--- src/rtl/alu_decoder.sv ---
// ALU control decoder: maps (alu_op, s, cmd) to registered ALU/flag/shifter controls.
// Optional macro ALU_DEC_ILLEGAL_EN adds a registered `illegal` output for BIC/MVN.
module alu_decoder (
  input  logic       clk,
  input  logic       reset,
  input  logic       alu_op,
  input  logic       s,
  input  logic [3:0] cmd,
  output logic [2:0] alu_ctl,
  output logic [1:0] flag_w,
  output logic       no_write,
  output logic       shift,
  output logic       swap
`ifdef ALU_DEC_ILLEGAL_EN
  ,
  output logic       illegal
`endif
);

  logic [2:0] alu_ctl_s;
  logic [1:0] flag_sel_s;
  logic       flag_force_s;
  logic [1:0] flag_w_s;
  logic       no_write_s;
  logic       shift_s;
  logic       swap_s;
  logic       illegal_s;

  logic [2:0] alu_ctl_r;
  logic [1:0] flag_w_r;
  logic       no_write_r;
  logic       shift_r;
  logic       swap_r;
  logic       illegal_r;

  // Next-state decode; compare-class ops write flags whether or not S is set
  always_comb begin
    alu_ctl_s    = 3'b000;
    flag_sel_s   = 2'b00;
    flag_force_s = 1'b0;
    no_write_s   = 1'b0;
    shift_s      = 1'b0;
    swap_s       = 1'b0;
    illegal_s    = 1'b0;
    if (alu_op == 1'b1) begin
      case (cmd)
        4'b0100: begin alu_ctl_s = 3'b000; flag_sel_s = 2'b11; end
        4'b0010: begin alu_ctl_s = 3'b001; flag_sel_s = 2'b11; end
        4'b0000: begin alu_ctl_s = 3'b010; flag_sel_s = 2'b10; end
        4'b1100: begin alu_ctl_s = 3'b011; flag_sel_s = 2'b10; end
        4'b0001: begin alu_ctl_s = 3'b110; flag_sel_s = 2'b10; end
        4'b0101: begin alu_ctl_s = 3'b100; flag_sel_s = 2'b11; end
        4'b0110: begin alu_ctl_s = 3'b101; flag_sel_s = 2'b11; end
        4'b0011: begin alu_ctl_s = 3'b001; flag_sel_s = 2'b11; swap_s = 1'b1; end
        4'b0111: begin alu_ctl_s = 3'b101; flag_sel_s = 2'b11; swap_s = 1'b1; end
        4'b1010: begin alu_ctl_s = 3'b001; flag_sel_s = 2'b11; flag_force_s = 1'b1; no_write_s = 1'b1; end
        4'b1011: begin alu_ctl_s = 3'b000; flag_sel_s = 2'b11; flag_force_s = 1'b1; no_write_s = 1'b1; end
        4'b1000: begin alu_ctl_s = 3'b010; flag_sel_s = 2'b10; flag_force_s = 1'b1; no_write_s = 1'b1; end
        4'b1001: begin alu_ctl_s = 3'b110; flag_sel_s = 2'b10; flag_force_s = 1'b1; no_write_s = 1'b1; end
        4'b1101: begin alu_ctl_s = 3'b000; flag_sel_s = 2'b10; shift_s = 1'b1; end
        4'b1110: begin illegal_s = 1'b1; end
        4'b1111: begin illegal_s = 1'b1; end
        default: begin alu_ctl_s = 3'b000; end
      endcase
    end else begin
      alu_ctl_s = 3'b000;
    end
    if ((flag_force_s == 1'b1) || (s == 1'b1)) begin
      flag_w_s = flag_sel_s;
    end else begin
      flag_w_s = 2'b00;
    end
  end

  // Output registers, cleared asynchronously
  always_ff @(posedge clk or posedge reset) begin
    if (reset) begin
      alu_ctl_r  <= 3'b000;
      flag_w_r   <= 2'b00;
      no_write_r <= 1'b0;
      shift_r    <= 1'b0;
      swap_r     <= 1'b0;
      illegal_r  <= 1'b0;
    end else begin
      alu_ctl_r  <= alu_ctl_s;
      flag_w_r   <= flag_w_s;
      no_write_r <= no_write_s;
      shift_r    <= shift_s;
      swap_r     <= swap_s;
      illegal_r  <= illegal_s;
    end
  end

  assign alu_ctl  = alu_ctl_r;
  assign flag_w   = flag_w_r;
  assign no_write = no_write_r;
  assign shift    = shift_r;
  assign swap     = swap_r;

`ifdef ALU_DEC_ILLEGAL_EN
  assign illegal = illegal_r;
`else
  logic unused_illegal_s;
  assign unused_illegal_s = illegal_r;
`endif

endmodule

--- config.mk ---
export PLATFORM = ihp-sg13g2
export DESIGN_NAME = alu_decoder
export DESIGN_NICKNAME = d
export VERILOG_FILES = /design/src/rtl/alu_decoder.sv
export SDC_FILE = /design/constraint.sdc
export NUM_CORES = 1
export LEC_CHECK = 0
export ABC_CLOCK_PERIOD_IN_PS = 800
export BUFFER_PORTS_ARGS = -buffer_cell sg13g2_buf_2
export CAP_MARGIN = 20
export CORE_AREA = 20 20 83 86
export DETAILED_ROUTE_END_ITERATION = 10
export DIE_AREA = 0 0 103 106
export GPL_ROUTABILITY_DRIVEN = 1
export PLACE_DENSITY_LB_ADDON = 0.3
export SLEW_MARGIN = 25
export SYNTH_ARGS = -nofsm -noshare
export SYNTH_HDL_FRONTEND = slang
export SYNTH_SLANG_ARGS = --single-unit
--- constraint.sdc ---
create_clock -name clk -period 0.8 [get_ports clk]
set_input_delay 0.04 -clock clk [delete_from_list [all_inputs] [get_ports clk]]
set_output_delay 0.04 -clock clk [all_outputs]
set_load 0.01 [all_outputs]
==> results.md <==
Finish:
- At the end of the flow the core is filled with cells to 20.8%.
- From synthesis to final layout, the design area changed by 26.2%.
- In the final design database the tool counted 61 nets.
- The total inserted antenna cells is 0.
- The number of fillers in the final layout is 284.
- In the final layout, the share of cells above drive strength 1 is 45.1%.
- The total non-filler cell area in the finished layout is 786 um2.

Floorplanning:
- The die covers 10900 um2.
- The site row count is 16.
- The die is 103 um wide.
- Measured along the y axis, the die boundary spans approximately 110 um.
- In this run the count of I/O pins placed on the die edge is 16.
- The core region is 3770 um2.
- The flow inserted 0 tap cells.
- The initial core utilization is between 10% and 20%.

Detailed routing:
- Before antenna repair, the detailed router went through 4 iterations.
- After detailed routing, the average wire length per cell comes to 22.7 um.
- The vias after detailed routing is 269.
- The DRC violations left is 0.
- For this block, the initial DRC count from the detailed router was 9.
- The routed design has 1160 um of wire.
- The via density per instance is about 5.3.
- The antenna violation net count after detailed routing is 0.

Power:
- Combinational cells account for 9.1% of the total power.
- Across the VDD grid, the largest voltage drop is between 0.8 and 0.9 mV.
- For this design the total switching power over the nets is 111 uW.
- Per report_power, the sequential group accounts for 72.4% of the total.
- Net switching is 14.3% of the power.
- Summed over all cells, the static leakage comes to 0.187 uW.
- The total internal power is 666 uW.
- For this design the ratio of total power to cell area is a little under 1000 nW/um2.
- The clock share of power is 18.5%.

STA:
- The final hold violation count is 0.
- Timing would allow up to 2270 MHz.
- Across all hold checks on the routed design, the worst slack comes to 0.0831 ns.
- The number of max-fanout violations in the final report is 0.
- At the pin with the least slew margin, the transition time is about 0.2 ns.
- The final-report max-slew violation count came to 0.
- In this run the tightest slew margin relative to its limit is between 90% and 100%.
- The portion of the clock cycle consumed by the worst path in the final layout is 55.0%.
- Setup repair after global routing left no endpoint under its margin.
- The setup-violating endpoint count in the final report is 0.
- The routed design could run at a clock period as short as about 0.44 ns.
- For the final routed database, the setup TNS stands at 0 ns.
- Across all setup checks in the final design, the least slack found is ~0.36 ns.

Synthesis:
- The net count of the mapped netlist is 41.
- The total of flip-flops plus latches after synthesis is 8.
- The share of synthesized area occupied by flip-flops and latches is between 60% and 70%.
- The netlist uses 17 different library cells.
- The number of warning messages in the yosys log is 1.
- Of the post-synthesis cell area, the dominant cell type holds 63.0%.
- The biggest area consumer among synthesized cells is sg13g2_dfrbpq_1.
- The area of the mapped netlist is 622 um2.
- By count the netlist is led by sg13g2_dfrbpq_1, sg13g2_inv_1, sg13g2_nand2_1.
- The post-synthesis average cell area is about 19 um2.
- The synthesized netlist cell count is 33.
- The dominant synthesized flop cell is sg13g2_dfrbpq_1.
- Yosys instantiated no cell more often than sg13g2_dfrbpq_1.
- Ranked by total cell area, the synthesized netlist is headed by sg13g2_dfrbpq_1, sg13g2_nand2_1, sg13g2_nand2_2.

Setup path:
- The slowest stage of the critical path is the sg13g2_dfrbpq_1 cell.
- The largest single stage delay on the critical path is between 0.15 and 0.2 ns.
- The critical path launch point type is a register.
- The worst setup path is captured at an output pin.
- The signal on the critical path passes through buf_2.
- For the worst setup path, the data required time is 0.76 ns.
- The kind of critical path is reg2out.
- Together, buffers and inverters on the worst path number 1.
- Data on the critical path arrives at its endpoint at ~0.4 ns.
- The gate family responsible for the most delay along the worst path is flip-flops.
- The maximum fanout encountered on the critical timing path is 1.

Global route:
- The initial antenna violation count is 0.
- The number of global-route vias before repair is 295.
- The maximum number of pins on one net before global-route repair is 9.
- The overall overflow remaining after global route is 0.
- The global-route usage over all layers is 1.55%.
- The first global-routing pass estimated 1780 um of wire.

Clocking:
- The number of setup buffers added after CTS is 0.
- CTS placed an instance of sg13g2_buf_2 at the clock tree root.
- Counting along the longest clock path gives a buffer depth of 2.
- The TritonCTS sink count is 8.
- The post-cts repair resize count is 0.
- Buffers inserted to repair hold after CTS numbered 0.
- After clock tree synthesis, the clock-pin slew on the worst setup and hold paths is 0.04 ns.
- The number of H-tree levels is 1.
- The clock tree from TritonCTS is done.
- The CTS buffer count is 3.

Place:
- The post-detailed-placement cell area is about 760 um2.
- Timing analysis after detailed placement gives a worst setup slack of 0.282 ns.
- The HPWL after detailed placement is between 900 and 1000 um.
- The placer congestion estimate is 0.472.
- During placement, the flow inserted port buffers numbering 15.

Status:
- The flow ran to the end, and the final reports show no timing, DRC or antenna violations.

Worst hold path:
- The type of the most critical hold path is in2reg.

Flow run:
- Across the run, the number of max-cap violations was 0.
==> through the flow <==
| stage | cells | power, uW |
|---|---|---|
| after floorplan | 33 | 600 |
| after global placement | 48 | 643 |
| after detailed placement | 48 | 642 |
| after CTS | 51 | 784 |
| after global routing | 51 | 808 |
| final | 51 | 777 |
==> power groups by stage <==
stage | registers, uW | clock network [uW] | logic (uW)
finish | 563 | 144 | 70.8
global route | 563 | 166 | 79.2
CTS | 563 | 148 | 73.2
detailed placement | 569 | 0 | 73.0
global placement | 569 | 0 | 73.3
floorplan | 574 | 0 | 26.3
==> placed cells by master, fill, tap and decap left out <==
cell type and instances:
sg13g2_and4_1 1, sg13g2_nor2b_2 1, sg13g2_dfrbpq_1 8, sg13g2_nor2_2 1, sg13g2_nand4_1 1, sg13g2_inv_1 3, sg13g2_nor3_2 1, sg13g2_nand2b_1 1
sg13g2_nor2_1 2, sg13g2_o21ai_1 1, sg13g2_nand2_1 3, sg13g2_nor2b_1 2, sg13g2_a21oi_1 2, sg13g2_buf_2 18, sg13g2_nand2_2 2, sg13g2_nand3_1 1
sg13g2_and2_1 1, sg13g2_nor3_1 2
==> kinds of logic (layout without fill, tap and decap cells) <==
kind of cell    count (synthesis)  after routing  synth area share [%]
simple gates                   19             19                  30.0
flops                           8              8                  63.0
compound gates                  3              3                  4.37
buf+inv                         3             21                  2.62
==> final timing paths <==
path,cells after the start,to,start,slack (ns)
worst min-delay path,3,flag_w[1],s,0.08
min in group asynchronous,2,flag_w[1],reset,0.26
max in group asynchronous,2,swap,reset,0.52
worst max-delay path,1,alu_ctl[1],alu_ctl[1],0.36
==> layer usage <==
layer	GRT usage (%)	share of wire, %	wire length [um]
Metal3	2.27	47	542
Metal5	0	0	0
Metal2	4.23	53	615
Metal4	0	0	0
==> area by class of cell <==
| type | count | area (um2) | share of cell area, % |
|---|---|---|---|
| repair buffers | 15 | 136 | 17.3 |
| inverters | 3 | 16.3 | 2.08 |
| clock buffers | 3 | 27.2 | 3.46 |
| flip-flops and latches | 8 | 392 | 49.9 |
| multi-input cells | 22 | 214 | 27.3 |
==> state kept, by name, indices dropped and copies added (netlist names) <==
name / flops
flag_w: 2
shift: 1
alu_ctl: 3
swap: 1
no_write: 1
(Power assumes the default switching activity.)
